<file path="src/rtl/spi_slave_cfg_pkg.sv">
// Shared types and defaults for the SPI slave configuration sequencer.
// Latency: n/a (types and constants only).
// Backpressure: n/a.
// Contents: sequencer state enum, register word width, default queue depth,
//   retry limit and response timeout.
package spi_slave_cfg_pkg;

  localparam int reg_din_width_c = 8;
  localparam int qdepth_def_c    = 4;
  localparam int max_retry_def_c = 3;
  localparam int timeout_def_c   = 16;

  typedef enum logic [1:0] {
    IDLE      = 2'd0,
    WAIT_BUSY = 2'd1,
    ISSUE     = 2'd2,
    WAIT_RESP = 2'd3
  } cfg_seq_state_t;

endpackage

</file>
<file path="src/rtl/spi_cfg_req_fifo.sv">
// Request queue: synchronous DEPTH x W FIFO with registered occupancy.
// Latency: a pushed word is visible at pop_dat one cycle after the push.
// Backpressure: push while full is dropped and ovf pulses the next cycle.
// Ports: clk/rst (async, active-high); push/push_dat write side;
//   pop/pop_dat read side (pop_dat is the head, valid while !empty);
//   full/empty status from the registered count; ovf drop pulse.
module spi_cfg_req_fifo #(
  parameter int W     = 8,
  parameter int DEPTH = 4
) (
  input  logic         clk,
  input  logic         rst,
  input  logic         push,
  input  logic [W-1:0] push_dat,
  input  logic         pop,
  output logic [W-1:0] pop_dat,
  output logic         full,
  output logic         empty,
  output logic         ovf
);

  localparam int AW = $clog2(DEPTH);
  localparam logic [AW:0] FULL_CNT = (AW+1)'(DEPTH);

  logic [W-1:0]  mem_q [DEPTH];
  logic [AW-1:0] wr_ptr_q, wr_ptr_d;
  logic [AW-1:0] rd_ptr_q, rd_ptr_d;
  logic [AW:0]   count_q, count_d;
  logic          ovf_q, ovf_d;
  logic          push_ok, pop_ok;

  // Full is taken from the registered count, so a pop in the same cycle
  // does not make room for a push.
  assign full    = (count_q == FULL_CNT);
  assign empty   = (count_q == '0);
  assign pop_dat = mem_q[rd_ptr_q];
  assign ovf     = ovf_q;

  assign push_ok = push && !full;
  assign pop_ok  = pop && !empty;

  always_comb begin
    wr_ptr_d = wr_ptr_q;
    rd_ptr_d = rd_ptr_q;
    count_d  = count_q;
    ovf_d    = push && full;
    // Pointers are exactly AW bits wide, so the increment wraps mod DEPTH.
    if (push_ok) wr_ptr_d = wr_ptr_q + 1'b1;
    if (pop_ok)  rd_ptr_d = rd_ptr_q + 1'b1;
    case ({push_ok, pop_ok})
      2'b10:   count_d = count_q + 1'b1;
      2'b01:   count_d = count_q - 1'b1;
      default: count_d = count_q;
    endcase
  end

  always_ff @(posedge clk or posedge rst) begin
    if (rst) begin
      wr_ptr_q <= '0;
      rd_ptr_q <= '0;
      count_q  <= '0;
      ovf_q    <= 1'b0;
    end else begin
      wr_ptr_q <= wr_ptr_d;
      rd_ptr_q <= rd_ptr_d;
      count_q  <= count_d;
      ovf_q    <= ovf_d;
    end
  end

  // Storage needs no reset: contents are only read behind a non-zero count.
  always_ff @(posedge clk) begin
    if (push_ok) mem_q[wr_ptr_q] <= push_dat;
  end

endmodule

</file>
<file path="src/rtl/spi_slave_cfg_seq.sv">
// Config sequencer: queues host register words and issues them to the SPI
//   slave between transactions, retrying on error/timeout.
// Latency: reg_din_val rises 2 cycles after a push when the slave is not busy.
// Backpressure: cfg_full stalls the host (overflowing pushes drop, cfg_ovf
//   pulses); issue waits for !spi_busy; the queue head pops only once resolved.
// Ports: clk, rst (async, active-high); cfg_data/cfg_wr host push with
//   cfg_full/cfg_empty status; spi_busy from the core; reg_din/reg_din_val
//   issue to the slave; reg_ack/reg_err slave response; cfg_done/cfg_fail/
//   cfg_ovf one-cycle event pulses; idle when IDLE and queue empty.
// Build option SPI_CFG_SEQ_STATS_EN adds saturating stat_done_cnt,
//   stat_fail_cnt and stat_retry_cnt outputs.
module spi_slave_cfg_seq
  import spi_slave_cfg_pkg::*;
#(
  parameter int REG_W       = reg_din_width_c,
  parameter int QDEPTH      = qdepth_def_c,
  parameter int MAX_RETRY   = max_retry_def_c,
  parameter int TIMEOUT_CYC = timeout_def_c
) (
  input  logic             clk,
  input  logic             rst,
  input  logic [REG_W-1:0] cfg_data,
  input  logic             cfg_wr,
  output logic             cfg_full,
  output logic             cfg_empty,
  input  logic             spi_busy,
  output logic [REG_W-1:0] reg_din,
  output logic             reg_din_val,
  input  logic             reg_ack,
  input  logic             reg_err,
  output logic             cfg_done,
  output logic             cfg_fail,
  output logic             cfg_ovf,
  output logic             idle
`ifdef SPI_CFG_SEQ_STATS_EN
  ,
  output logic [15:0]      stat_done_cnt,
  output logic [15:0]      stat_fail_cnt,
  output logic [15:0]      stat_retry_cnt
`endif
);

  localparam int RW = (MAX_RETRY < 1) ? 1 : $clog2(MAX_RETRY + 1);
  localparam int TW = (TIMEOUT_CYC < 2) ? 1 : $clog2(TIMEOUT_CYC);
  localparam logic [RW-1:0] RETRY_LIMIT = RW'(MAX_RETRY);
  localparam logic [TW-1:0] TIMER_LAST  = TW'(TIMEOUT_CYC - 1);

  cfg_seq_state_t   state_q, state_d;
  logic [RW-1:0]    retry_q, retry_d;
  logic [TW-1:0]    timer_q, timer_d;
  logic [REG_W-1:0] reg_din_q, reg_din_d;
  logic             reg_din_val_q, reg_din_val_d;
  logic             done_q, done_d;
  logic             fail_q, fail_d;
  logic             retry_evt;

  logic             fifo_pop;
  logic [REG_W-1:0] head_dat;
  logic             fifo_full, fifo_empty, fifo_ovf;

  spi_cfg_req_fifo #(
    .W     (REG_W),
    .DEPTH (QDEPTH)
  ) u_req_fifo (
    .clk      (clk),
    .rst      (rst),
    .push     (cfg_wr),
    .push_dat (cfg_data),
    .pop      (fifo_pop),
    .pop_dat  (head_dat),
    .full     (fifo_full),
    .empty    (fifo_empty),
    .ovf      (fifo_ovf)
  );

  always_comb begin
    state_d       = state_q;
    retry_d       = retry_q;
    timer_d       = timer_q;
    reg_din_d     = reg_din_q;
    reg_din_val_d = 1'b0;
    done_d        = 1'b0;
    fail_d        = 1'b0;
    fifo_pop      = 1'b0;
    retry_evt     = 1'b0;
    case (state_q)
      IDLE: begin
        if (!fifo_empty) state_d = WAIT_BUSY;
      end
      WAIT_BUSY: begin
        // Load the word on the way into ISSUE so the strobe and data are
        // registered outputs during the ISSUE cycle.
        if (!spi_busy) begin
          state_d       = ISSUE;
          reg_din_d     = head_dat;
          reg_din_val_d = 1'b1;
          timer_d       = '0;
        end
      end
      ISSUE: begin
        state_d = WAIT_RESP;
        timer_d = '0;
      end
      WAIT_RESP: begin
        timer_d = timer_q + 1'b1;
        if (reg_ack && !reg_err) begin
          fifo_pop = 1'b1;
          done_d   = 1'b1;
          retry_d  = '0;
          state_d  = IDLE;
        end else if (reg_err || (timer_q == TIMER_LAST)) begin
          // Error wins over a simultaneous ack; a timeout counts as an error.
          if (retry_q < RETRY_LIMIT) begin
            retry_d   = retry_q + 1'b1;
            retry_evt = 1'b1;
            state_d   = WAIT_BUSY;
          end else begin
            fifo_pop = 1'b1;
            fail_d   = 1'b1;
            retry_d  = '0;
            state_d  = IDLE;
          end
        end
      end
      default: state_d = IDLE;
    endcase
  end

  always_ff @(posedge clk or posedge rst) begin
    if (rst) begin
      state_q       <= IDLE;
      retry_q       <= '0;
      timer_q       <= '0;
      reg_din_q     <= '0;
      reg_din_val_q <= 1'b0;
      done_q        <= 1'b0;
      fail_q        <= 1'b0;
    end else begin
      state_q       <= state_d;
      retry_q       <= retry_d;
      timer_q       <= timer_d;
      reg_din_q     <= reg_din_d;
      reg_din_val_q <= reg_din_val_d;
      done_q        <= done_d;
      fail_q        <= fail_d;
    end
  end

  assign reg_din     = reg_din_q;
  assign reg_din_val = reg_din_val_q;
  assign cfg_done    = done_q;
  assign cfg_fail    = fail_q;
  assign cfg_ovf     = fifo_ovf;
  assign cfg_full    = fifo_full;
  assign cfg_empty   = fifo_empty;
  assign idle        = (state_q == IDLE) && fifo_empty;

`ifdef SPI_CFG_SEQ_STATS_EN
  logic [15:0] stat_done_q, stat_done_d;
  logic [15:0] stat_fail_q, stat_fail_d;
  logic [15:0] stat_retry_q, stat_retry_d;

  // Counters hold at all-ones rather than wrapping.
  always_comb begin
    stat_done_d  = stat_done_q;
    stat_fail_d  = stat_fail_q;
    stat_retry_d = stat_retry_q;
    if (done_d && (stat_done_q != 16'hFFFF))     stat_done_d  = stat_done_q + 16'd1;
    if (fail_d && (stat_fail_q != 16'hFFFF))     stat_fail_d  = stat_fail_q + 16'd1;
    if (retry_evt && (stat_retry_q != 16'hFFFF)) stat_retry_d = stat_retry_q + 16'd1;
  end

  always_ff @(posedge clk or posedge rst) begin
    if (rst) begin
      stat_done_q  <= '0;
      stat_fail_q  <= '0;
      stat_retry_q <= '0;
    end else begin
      stat_done_q  <= stat_done_d;
      stat_fail_q  <= stat_fail_d;
      stat_retry_q <= stat_retry_d;
    end
  end

  assign stat_done_cnt  = stat_done_q;
  assign stat_fail_cnt  = stat_fail_q;
  assign stat_retry_cnt = stat_retry_q;
`endif

endmodule

</file>
<file path="config.mk">
export PLATFORM = ihp-sg13g2
export DESIGN_NAME = spi_slave_cfg_seq
export DESIGN_NICKNAME = d
export VERILOG_FILES = /design/src/rtl/spi_slave_cfg_pkg.sv /design/src/rtl/spi_cfg_req_fifo.sv /design/src/rtl/spi_slave_cfg_seq.sv
export SDC_FILE = /design/constraint.sdc
export NUM_CORES = 1
export LEC_CHECK = 0
export BUFFER_PORTS_ARGS = -buffer_cell sg13g2_buf_4
export CELL_PAD_IN_SITES_DETAIL_PLACEMENT = 1
export CELL_PAD_IN_SITES_GLOBAL_PLACEMENT = 1
export CORE_UTILIZATION = 49
export DETAILED_ROUTE_END_ITERATION = 12
export PLACE_DENSITY = 0.91
export SETUP_SLACK_MARGIN = 0.15
export SYNTH_ARGS = -nofsm -noshare
export SYNTH_HDL_FRONTEND = slang
export SYNTH_SLANG_ARGS = --single-unit
</file>
<file path="constraint.sdc">
create_clock -name clk -period 1.2 [get_ports clk]
set_input_delay 0.06 -clock clk [delete_from_list [all_inputs] [get_ports clk]]
set_output_delay 0.06 -clock clk [all_outputs]
set_load 0.1 [all_outputs]
</file>
Yosys cells after proc, flatten, opt, wreduce, memory -nomap -nowiden. Memory sizes are Yosys's and may differ from the RTL's. A register that Yosys moved wholly into a read port is not among the register bits. Index checks and enable logic that the tools add are counted. Widths: inputs -> output; s select.

Flip-flop bits (word level): 19. Output and inout port bits: 15. Word-level logic and storage cells: 71. Bits in read-only memories: 0. Bits in latches: 0. Bits of input ports: 14. Bits in writable memories: 32. Memories: 1.

Memories: u_req_fifo.mem_q (depth 4, width 8, rd ports 1, clocked after Yosys merged registers in 1, write ports 1, line spi_cfg_req_fifo.sv:25) `logic [W-1:0] mem_q [DEPTH];`.

Eq/ne operators: 10. Order comparisons: 1. Multipliers: 0. Div/mod/pow operators: 0. Add/sub/neg operators: 6. Reduce and logical (&&, ||, !) cells: 18. Muxes and demuxes: 24. Bitwise logic cells: 1. Shifts and indexed selects: 0.

Operator list (count): $mux 2 (7); $mux 1 (13); $pmux 4 s3 (1); $pmux 2 s4 (1); $add 2x1->2 const B (3); $eq 2x2->1 const B (3); $pmux 3 s2 (1); $reduce_and 2->1 (3); $logic_and 1x1->1 (5); $add 4x1->4 const B (1); $eq 2x1->1 const B (2); $eq 4x4->1 const B (1); $mux 4 (1); $ne 2x2->1 const B (2); $reduce_bool 2->1 (2); $add 3x1->3 const B (1); $eq 3x3->1 const B (1); $logic_not 1->1 (3); $logic_not 3->1 (1); $ne 3x3->1 const B (1); $reduce_and 3->1 (1); $reduce_bool 3->1 (1); $sub 3x1->3 const B (1); $logic_not 2->1 (1); other kinds (3) (3).

Logic depth before layout (Yosys ltp). Gate-level depths: netlist of the first run.

Depth in word-level cells: 8. Depth in mapped cells: 6. Depth with buffers taken out: 4.

Hierarchy. Synthesis of the first run repeated with hierarchy kept, for this count alone.

Cell total of the unflattened synthesis: 195. Area total of the unflattened synthesis: 4820.9 um^2.

By module, submodules not included: spi_cfg_req_fifo (cells an instance 127, times used 1, sequential area each 1959.6 um^2, area each 3362.1 um^2); spi_slave_cfg_seq (cells an instance 68, times used 1, sequential area each 930.8 um^2, area each 1458.8 um^2).

Worst setup path before layout of the first run. OpenSTA, ideal clock, no wires.

Path kind: register to output. From: reg u_req_fifo.count_q[0]. To: out idle. Slack: -1022 ps. Arrival: 2162 ps. Data required time: 1140 ps. Path buffers: 1. Cell stages (with the launch flop): 5. Path through: dfrbpq_1 -> buf_8 -> nor3_1 -> nand2b_1 -> nor2_1.

Longest elaborated chain between the ends: 2.

RTL lines: from (decl) (line spi_cfg_req_fifo.sv:28) `logic [AW:0] count_q, count_d;`; from (signal assigned) (line spi_cfg_req_fifo.sv:66) `count_q <= count_d;`; $logic_not 3->1 (line spi_cfg_req_fifo.sv:35) `assign empty = (count_q == '0);`; named net cfg_empty (line spi_slave_cfg_seq.sv:25) `output logic cfg_empty,`; $logic_and 1x1->1 (line spi_slave_cfg_seq.sv:156) `assign idle = (state_q == IDLE) && fifo_empty;`; to (decl) (line spi_slave_cfg_seq.sv:34) `output logic idle`.

The timed path passes the listed nets, and every way through them passes these cells.

Worst setup path in the final report of the first run.
From: reg u_req_fifo.count_q[0]. To: out idle.

Longest elaborated chain between the ends: 2.

RTL lines (line): $logic_not 3->1 (spi_cfg_req_fifo.sv:35); $logic_and 1x1->1 (spi_slave_cfg_seq.sv:156).

No other way between the ends.

==> flow_summary_export.csv, run 1 <==
group,metric,value,unit
run_status,status,"finished, violations left",
run_status,violated_checks,"fanout limit",
setup_path,critical_path.cell_chain,"buf_8 > nor3_2 > nand2b_1 > nor2_2 > buf_8",
setup_path,crit_family,"simple AND/OR/NAND/NOR gates",
power,max-vdd-ir-drop,11600,uV
placement,post-place-ws,85.8,ps
setup_path,crit_required,1140,ps
setup_path,setup.reg_to_reg.worst_slack,130,ps
synth,avgSynthCellArea,25.0,sq um
sta,period_share,94.9,%
setup_path,timing.critical_path.from_type,"register",
routing,totalWireLength,9520,um
placement,placedInstanceArea,5480,sq um
placement,port_buffers,28,
run,max_cap_violations,0,
sta,finClkSkew,5.34,ps
clock_network,path_clk_slew,30,ps
floorplan,tap_cells,0,
synth,synth_cells,190,
floorplan,core.rowCount,25,
routing,wl_per_cell,30.1,um
finish,layout_commonest_cell,"dfrbpq_1",
clock_network,cts_made_buffers,17,
synth,syn-cell-area,4760,sq um
setup_path,r2r-start,"timer_q[2]$_DFFE_PP0P_",
clock_network,clkLatencyLatePin,330,ps
global_route,metal4_usage,0,%
sta,slew-limit-headroom,91.0,%
sta,setup_viol,0,
clock_network,tritoncts_clock_tree,"done",
routing,detail_route.first_pass.iterations,4,
floorplan,die_area,17800,sq um
sta,setup_tns,0,ps
sta,worst_slew_pin_slew,225,ps
finish,area_growth,34.2,%
sta,period_minus_slack,1140,ps
floorplan,core_area,9250,sq um
global_route,antenna_violations_before_repair,0,
floorplan,initial_utilization,51.4,%
global_route,largest_net_degree_at_the_start_of_global_routing,17,
finish,design.final.nets,317,
floorplan,die_w,134,um
synth,primary_flip_flop_cell_chosen_by_synthesis_mapping,"dfrbpq_1",
setup_path,cp_endpoint_kind,"output pin",
finish,stdcell_area,6380,sq um
sta,report.final.hold_viol_count,0,
hold_path,min_path_type,"input pin to asynchronous set/reset pin",
floorplan,die_h,134,um
power,power.density,1410,nW/um^2
routing,route.detailed.vias_per_inst,5.88,
synth,sequential_element_share_of_the_synthesized_area,60.8,%
clock_network,clock_tree.buffer_depth,2,
setup_path,crit_path_max_incr_delay,190,ps
finish,n_antenna_cell,0,
setup_path,worstPathArrival,1080,ps
setup_path,crit-reg2reg-capture,"u_req_fifo.count_q[1]$_DFFE_PP0P_",
synth,ys_seq_elements,59,
global_route,first_global_vias,1955,
finish,fillCellCount,510,
sta,rsz0062_at_grt,"true",
global_route,globalRoutemetal2Util,20.3,%
routing,antenna_violating_nets_post_route,0,
clock_network,clk_root_buffer_cell,"buf_4",
global_route,globalRoutemetal3Util,9.90,%
global_route,grt_first_pass_wirelength,13700,um
floorplan,num_io_pins,29,
finish,proportion_of_layout_cells_with_a_drive_suffix_above_1,22.8,%
sta,pins_over_their_fanout_limit,1,
setup_path,worst_path_most_repeated_cell,"buf_8",
finish,multiInputGateArea,1780,sq um
finish,most-common-layout-cells,"dfrbpq_1, mux2_1, tiehi",
clock_network,total_number_of_h_tree_levels,4,
setup_path,critical_path.slowest_cell,"dfrbpq_2",
placement,place_congestion,0.460,
synth,post_synth_num_cell_types,29,
setup_path,category_of_the_critical_setup_timing_path,"register to output pin",
sta,worst_slack,61.4,ps
sta,report.final.slew_viol_count,0,
routing,count_of_unresolved_drc_violations_after_routing,0,
setup_path,maximum_net_fanout_on_the_critical_path,2,
placement,hpwlAfterDp,5800,um
synth,yosys_warnings,1,
setup_path,worst-path-buf-inv,2,
global_route,groute.usage.overall,7.23,%
clock_network,cts.sink_count,59,
power,leakagePower,199,nW
finish,ff_latch_area,2900,sq um
routing,vias,1858,
sta,max_freq,878,MHz
routing,drtIter0Drc,125,
setup_path,reg2regPathDepth,5,
global_route,globalRoute.totalOverflow,0,
global_route,global_route.peak_usage_layer,"Metal2",
[flip-flops by register name, summed over array words and instances (netlist names)]
signal               cells
timer_q                  4
reg_din                  8
u_req_fifo.wr_ptr_q      2
u_req_fifo.ovf           1
cfg_done                 1
retry_q                  2
u_req_fifo.rd_ptr_q      2
cfg_fail                 1
reg_din_val              1
u_req_fifo.mem_q        32
state_q                  2
u_req_fifo.count_q       3
[repair_timing]
action | in CTS | in global routing
hold buffers | 11 | 0
setup buffers | 6 | 5
pin swaps | 4 | 8
endpoints found under the setup margin | 45 | 46
hold endpoints to repair | 35 | 0
gates cloned | 0 | 0
resized for setup | 13 | 15
[layer usage]
metal | part of all wire (%) | vias up | routed length (um)
Metal1 | - | 947 | -
Metal2 | 61 | 879 | 5850
Metal3 | 37 | 32 | 3510
Metal4 | 1.7 | 0 | 162
Metal5 | 0 | - | 0
[cell families after synthesis]
logic type	synth area share (%)
buffers and inverters	2.25
AND/OR/NAND/NOR	8.70
XOR/XNOR	2.75
flip-flops	60.8
multiplexers	22.1
AO/OA/AOI/OAI	3.32
other	0.153
[Yosys cell counts, types with 2 or more instances]
master / number / area, sq um
mux2_1: 41 / 744
nand2b_1: 5 / 45.4
mux4_1: 8 / 305
nand3b_1: 5 / 63.5
buf_2: 3 / 27.2
nor3_1: 3 / 27.2
a21oi_1: 3 / 27.2
xnor2_1: 6 / 87.1
inv_1: 5 / 27.2
nand4_1: 3 / 32.7
nand3_1: 3 / 27.2
dfrbpq_1: 59 / 2890
o21ai_1: 7 / 63.5
nand2_1: 6 / 43.5
nor2_1: 9 / 65.3
buf_1: 4 / 29.0
nor2b_1: 3 / 27.2
and2_1: 3 / 27.2
xor2_1: 3 / 43.5
a221oi_1: 2 / 29.0
[per-stage QoR]
| stage | util, % | hold slack (ps) | power [mW] | std cells |
|---|---|---|---|---|
| 3_5_place_dp | 59.3 | 233 | 6.97 | 262 |
| 4_1_cts | 67.7 | 91.6 | 8.87 | 311 |
| 6_report | 69.0 | 85.9 | 9.03 | 316 |
| 3_3_place_gp | 59.3 | 231 | 6.86 | 262 |
| 5_1_grt | 69.0 | 89.4 | 9.38 | 316 |
| 2_1_floorplan | - | 147 | 6.31 | 221 |
[final cells by class]
| type | instances | share of cell area [%] |
|---|---|---|
| clock buffer | 27 | 7.28 |
| clock inverter | 5 | 0.426 |
| inverter | 5 | 0.426 |
| tie | 32 | 3.64 |
| timing repair buffer | 71 | 15.0 |
| sequential | 59 | 45.4 |
| multi-input combinational | 117 | 27.8 |
[how the worst max path moves through the flow]
stage	from	to	slack, ps	depth (start not counted)
after floorplan	u_req_fifo.count_q[0]$_DFFE_PP0P_	idle	-210	4
after global placement	timer_q[2]$_DFFE_PP0P_	u_req_fifo.count_q[1]$_DFFE_PP0P_	140	5
after detailed placement	timer_q[2]$_DFFE_PP0P_	u_req_fifo.count_q[1]$_DFFE_PP0P_	90	6
after CTS	u_req_fifo.count_q[0]$_DFFE_PP0P_	idle	100	5
after global routing	u_req_fifo.count_q[0]$_DFFE_PP0P_	idle	-20	5
final	u_req_fifo.count_q[0]$_DFFE_PP0P_	idle	60	5
[power breakdown]
group          internal, mW  switching (mW)
sequential             3.96           0.421
clock                  1.11           0.631
combinational          1.46            1.45
total                  6.53            2.50
No activity file was read; power rests on OpenSTA's default activity.
==> run 2: changes to the inputs <==
--- a/config.mk
+++ b/config.mk
@@ -11,6 +11,7 @@
 export CORE_UTILIZATION = 49
 export DETAILED_ROUTE_END_ITERATION = 12
 export PLACE_DENSITY = 0.91
+export REMOVE_ABC_BUFFERS = 1
 export SETUP_SLACK_MARGIN = 0.15
 export SYNTH_ARGS = -nofsm -noshare
 export SYNTH_HDL_FRONTEND = slang
==> run 2 against run 1 <==
  * The flow still finishes with violations (fanout limit)
  * Register-to-register slack got worse by 50 ps
  * Clock-buffer cell count down 10
  * Non-clock buffer count is 4 higher
  * Sequential share of layout area increased by 0.61 points
  * Utilization down 0.82 points
  * Wire length is 4.9% higher
  * Cell count shrank 1.9%
  * Sequential cell count stayed put
  * Hold slack worse by 68 ps
  * Total power is 1.2% lower
  * Combinational power about the same
  * First-iteration DRC count is 20% higher
==> flow_summary_export.csv, run 2 (synthesis gave the netlist of run 1 again) <==
group,metric,value,unit
run_status,status,"finished, violations left",
run_status,violated_checks,"fanout limit",
floorplan,tap_cells,0,
power,power.density,1410,nW/um^2
setup_path,worstPathArrival,1330,ps
finish,layout_commonest_cell,"dfrbpq_1",
clock_network,cts_made_buffers,17,
sta,pins_over_their_fanout_limit,1,
routing,drtIter0Drc,150,
global_route,globalRoutemetal3Util,11.0,%
finish,proportion_of_layout_cells_with_a_drive_suffix_above_1,25.2,%
sta,period_share,92.9,%
floorplan,num_io_pins,29,
routing,totalWireLength,9990,um
finish,design.final.nets,321,
routing,metal3RoutedLength,3840,um
finish,area_growth,32.6,%
setup_path,critical_path.slowest_cell,"dfrbpq_1",
clock_network,tritoncts_clock_tree,"done",
floorplan,core.rowCount,25,
setup_path,maximum_net_fanout_on_the_critical_path,4,
finish,most-common-layout-cells,"dfrbpq_1, mux2_1, tiehi",
finish,ff_latch_area,2900,sq um
finish,multiInputGateArea,1800,sq um
clock_network,total_number_of_h_tree_levels,4,
clock_network,clk_root_buffer_cell,"buf_4",
routing,vias,1929,
global_route,grt_first_pass_wirelength,15000,um
routing,count_of_unresolved_drc_violations_after_routing,0,
sta,report.final.hold_viol_count,0,
finish,finish.utilization,68.2,%
hold_path,min_path_type,"input pin to register",
sta,period_minus_slack,1120,ps
placement,place_congestion,0.465,
global_route,global_route.peak_usage_layer,"Metal2",
sta,setup_viol,0,
sta,worst_slew_pin_slew,225,ps
setup_path,setup.reg_to_reg.worst_slack,80,ps
sta,finClkSkew,4.17,ps
clock_network,clkLatencyLatePin,330,ps
routing,route.metal4.wl,330,um
routing,antenna_violating_nets_post_route,0,
power,max-vdd-ir-drop,7650,uV
setup_path,timing.critical_path.from_type,"register",
setup_path,crit_required,1410,ps
setup_path,crit_path_max_incr_delay,190,ps
setup_path,cp_endpoint_kind,"register",
routing,detail_route.first_pass.iterations,4,
routing,route.detailed.vias_per_inst,6.22,
global_route,antenna_violations_before_repair,0,
global_route,globalRoutemetal2Util,21.9,%
sta,rsz0062_at_grt,"true",
placement,hpwlAfterDp,5860,um
clock_network,path_clk_slew,30,ps
sta,slew-limit-headroom,91.0,%
global_route,globalRoute.totalOverflow,0,
setup_path,category_of_the_critical_setup_timing_path,"register to register",
global_route,metal4_usage,0.318,%
finish,stdcell_area,6310,sq um
power,leakagePower,203,nW
finish,max_ffs_per_register,32,
power,fin_total_pwr,8.92,mW
global_route,largest_net_degree_at_the_start_of_global_routing,17,
global_route,first_global_vias,2084,
routing,wl_per_cell,32.2,um
setup_path,critical_path.cell_chain,"nand4_1 > a221oi_1 > buf_2 > buf_1 > buf_2 > nor2b_2 > nor4_2",
finish,fillCellCount,508,
finish,regMostFlops,"u_req_fifo.mem_q",
finish,n_antenna_cell,0,
sta,setup_tns,0,ps
run,max_cap_violations,0,
floorplan,die_area,17800,sq um
sta,max_freq,897,MHz
setup_path,worst_path_most_repeated_cell,"buf_2",
clock_network,clock_tree.buffer_depth,2,
routing,drt-metal2-wl,5820,um
floorplan,die_w,134,um
floorplan,core_area,9250,sq um
placement,placedInstanceArea,5460,sq um
sta,report.final.slew_viol_count,0,
floorplan,die_h,134,um
clock_network,cts.sink_count,59,
floorplan,initial_utilization,51.4,%
placement,port_buffers,28,
global_route,groute.usage.overall,7.94,%
-- run 2: cell count changes in the layout (fill, tap and decap cells not counted), sizes merged --
cell,previous run,this run
buf,87,80
dlygate4sd3,11,12
-- run 2: what timing repair did --
| action | CTS | global route |
|---|---|---|
| pin swaps | 6 | 6 |
| resized for setup | 9 | 18 |
| endpoints found under the setup margin | 46 | 32 |
| hold endpoints to repair | 36 | 0 |
| hold buffers | 12 | 0 |
| cloned | 0 | 0 |
| setup buffers | 13 | 2 |
-- run 2: worst paths after layout --
kind / startpoint / to / depth (start not counted)
worst max-delay path: timer_q[0]$_DFFE_PP0P_ / u_req_fifo.count_q[2]$_DFFE_PP0P_ / 7
worst min-delay path: reg_err / cfg_done$_DFF_PP0_ / 3
worst max register to register: timer_q[0]$_DFFE_PP0P_ / u_req_fifo.count_q[2]$_DFFE_PP0P_ / 7
worst min register to register: timer_q[3]$_DFFE_PP0P_ / timer_q[3]$_DFFE_PP0P_ / 2
max in group asynchronous: rst / timer_q[3]$_DFFE_PP0P_ / 4
min in group asynchronous: rst / reg_din_val$_DFF_PP0_ / 3
-- run 2: metal layers --
metal,vias to the layer above,share of wire (%)
Metal5,-,0
Metal4,0,3.3
Metal3,43,38
Metal2,934,58
Metal1,952,-
-- run 2: per-stage QoR --
stage / std cells / worst slack [ps] / hold WS, ps
2_1_floorplan: 213 / -1020 / 147
3_3_place_gp: 261 / 119 / 243
3_5_place_dp: 261 / 72.3 / 245
4_1_cts: 308 / 123 / 0.590
5_1_grt: 310 / 28.0 / 11.1
6_report: 310 / 84.7 / 18.0
-- run 2: worst max-delay path, delay by kind of cell, from the launching register on --
kind                   cells  cell delay, ps
and+or+nand+nor            3             310
AOI/OAI and AO/OA          1             180
DFF                        1             190
buffers and inverters      3             340
-- run 2: area by class of cell --
cell class	count	share of cell area, %
multi-input combinational	117	28.6
sequential	59	46.0
inverter	5	0.432
tie	32	3.68
clock buffer	17	6.21
timing repair buffer	75	14.6
clock inverter	5	0.432
-- run 2: where the power goes --
| group | total (mW) | internal, mW | switching (mW) |
|---|---|---|---|
| Clock | 1.60 | 1.01 | 0.584 |
| Sequential | 4.43 | 3.97 | 0.466 |
| Combinational | 2.89 | 1.40 | 1.49 |
==> run 3: changes to the inputs <==
==> constraint.sdc (replaced) <==
create_clock -name clk -period 1.2 [get_ports clk]
set_input_delay 0.24 -clock clk [delete_from_list [all_inputs] [get_ports clk]]
set_output_delay 0.24 -clock clk [all_outputs]
set_load 0.1 [all_outputs]
==> run 3 against run 2 <==
  * The flow finishes with violations (fanout limit, setup timing)
  * Cell count increased by 0.32%
  * Sequential cell count stayed put
  * Combinational power increased by 7.6%
==> flow_summary_export.csv, run 3 (synthesis gave the netlist of run 1 again) <==
group,metric,value,unit
clock_network,clk_root_buffer_cell,"buf_4",
routing,totalWireLength,10800,um
setup_path,crit_family,"simple AND/OR/NAND/NOR gates",
global_route,metal4_usage,0.450,%
sta,period_minus_slack,1200,ps
setup_path,critical_path.cell_chain,"nor3_2 > nand2b_1 > nor2_2 > buf_8",
setup_path,reg2regPathDepth,6,
floorplan,num_io_pins,29,
finish,stdcell_area,6340,sq um
power,max-vdd-ir-drop,7970,uV
global_route,globalRoute.totalOverflow,0,
power,power.density,1450,nW/um^2
global_route,global_route.peak_usage_layer,"Metal2",
global_route,globalRoutemetal3Util,11.3,%
setup_path,crit-reg2reg-capture,"u_req_fifo.count_q[1]$_DFFE_PP0P_",
sta,report.final.hold_viol_count,0,
routing,drtIter0Drc,208,
finish,layout_commonest_cell,"dfrbpq_1",
clock_network,tritoncts_clock_tree,"done",
sta,setup_viol,1,
setup_path,category_of_the_critical_setup_timing_path,"register to output pin",
run_status,status,"finished, violations left",
floorplan,tap_cells,0,
floorplan,core_area,9250,sq um
sta,slew-limit-headroom,91.5,%
routing,vias,1965,
setup_path,r2r-start,"timer_q[1]$_DFFE_PP0P_",
hold_path,min_path_type,"input pin to register",
setup_path,crit_required,960,ps
finish,design.final.nets,322,
setup_path,cp_endpoint_kind,"output pin",
finish,most-common-layout-cells,"dfrbpq_1, mux2_1, tiehi",
sta,rsz0062_at_grt,"true",
routing,drt-metal2-wl,6300,um
setup_path,worstPathArrival,960,ps
sta,report.final.slew_viol_count,0,
routing,metal3RoutedLength,4080,um
floorplan,die_h,134,um
sta,hold_slack,111,ps
global_route,groute.usage.overall,8.40,%
setup_path,critical_path.slowest_cell,"dfrbpq_2",
clock_network,clkLatencyLatePin,330,ps
global_route,globalRoutemetal2Util,23.4,%
placement,place_congestion,0.467,
setup_path,maximum_net_fanout_on_the_critical_path,3,
sta,max_freq,830,MHz
routing,wl_per_cell,34.9,um
setup_path,worst-path-buf-inv,1,
global_route,antenna_violations_before_repair,0,
sta,pins_over_their_fanout_limit,1,
placement,hpwlAfterDp,5890,um
clock_network,cts.sink_count,59,
setup_path,crit_path_max_incr_delay,200,ps
routing,detail_route.first_pass.iterations,4,
clock_network,cts_made_buffers,17,
sta,finClkSkew,5.85,ps
finish,n_antenna_cell,0,
routing,antenna_violating_nets_post_route,0,
routing,count_of_unresolved_drc_violations_after_routing,0,
floorplan,die_w,134,um
finish,regMostFlops,"u_req_fifo.mem_q",
hold_path,min_path_cells,2,
global_route,first_global_vias,2064,
hold_path,worst_hold_path.endpoint,"u_req_fifo.mem_q[2][1]$_DFFE_PP_",
routing,route.metal4.wl,467,um
sta,period_share,100,%
setup_path,setup.reg_to_reg.worst_slack,40,ps
routing,route.detailed.vias_per_inst,6.32,
clock_network,clock_tree.buffer_depth,2,
run_status,violated_checks,"fanout limit, setup timing",
sta,worst_slew_pin_slew,213,ps
finish,max_ffs_per_register,32,
clock_network,path_clk_slew,30,ps
floorplan,die_area,17800,sq um
run,max_cap_violations,0,
floorplan,initial_utilization,51.4,%
finish,area_growth,33.3,%
clock_network,total_number_of_h_tree_levels,4,
floorplan,core.rowCount,25,
global_route,grt_first_pass_wirelength,15700,um
setup_path,timing.critical_path.from_type,"register",
global_route,largest_net_degree_at_the_start_of_global_routing,17,
power,leakagePower,199,nW
hold_path,worst_hold_start,"cfg_data[1]",
placement,placedInstanceArea,5500,sq um
clock_network,cts-hold-fix-buffers,0,
finish,proportion_of_layout_cells_with_a_drive_suffix_above_1,27.0,%
sta,worst_slack,-4.40,ps
placement,port_buffers,28,
[run 3: report_power, final]
part / switching, mW / internal, mW
logic: 1.56 / 1.55
clock network: 0.602 / 1.02
registers: 0.486 / 3.96
total: 2.64 / 6.53
[run 3: layout make-up]
type / count / area, sq um
Clock buffer: 17 / 392
Clock inverter: 5 / 27.2
Fill cell: 517 / 2910
Inverter: 5 / 27.2
Multi-Input combinational cell: 117 / 1790
Sequential cell: 59 / 2900
Tie cell: 32 / 232
Timing Repair Buffer: 76 / 974
[run 3: how the worst max path moves through the flow]
stage,from,to,depth (start not counted),slack (ps)
after floorplan,u_req_fifo.count_q[0]$_DFFE_PP0P_,idle,3,-1200
after global placement,timer_q[1]$_DFFE_PP0P_,u_req_fifo.count_q[1]$_DFFE_PP0P_,6,80
after detailed placement,timer_q[1]$_DFFE_PP0P_,u_req_fifo.count_q[1]$_DFFE_PP0P_,6,50
after CTS,u_req_fifo.count_q[2]$_DFFE_PP0P_,idle,4,20
after global routing,u_req_fifo.count_q[1]$_DFFE_PP0P_,idle,4,-60
final,u_req_fifo.count_q[1]$_DFFE_PP0P_,idle,4,-4
[run 3: layer usage]
metal / share of wire, % / vias to the layer above
Metal1: - / 940
Metal2: 58 / 955
Metal3: 38 / 70
Metal4: 4.3 / 0
Metal5: 0 / -
[run 3: repair_timing]
| item | in CTS | in global routing |
|---|---|---|
| resized for setup | 24 | 12 |
| setup buffers | 14 | 12 |
| pin swaps | 6 | 9 |
| endpoints found under the setup margin | 36 | 53 |
[run 3: metrics by stage]
stage                     power, mW  utilization, %  TNS [ps]  worst slack [ps]  std cells
after global routing           9.53            68.5      -185             -58.2        311
after floorplan                6.23               -     -4040             -1200        213
after detailed placement       7.00            59.5         0              47.7        263
after CTS                      8.88            66.9         0              16.8        299
final                          9.17            68.5     -4.40             -4.40        311
after global placement         6.87            59.5         0              82.4        263
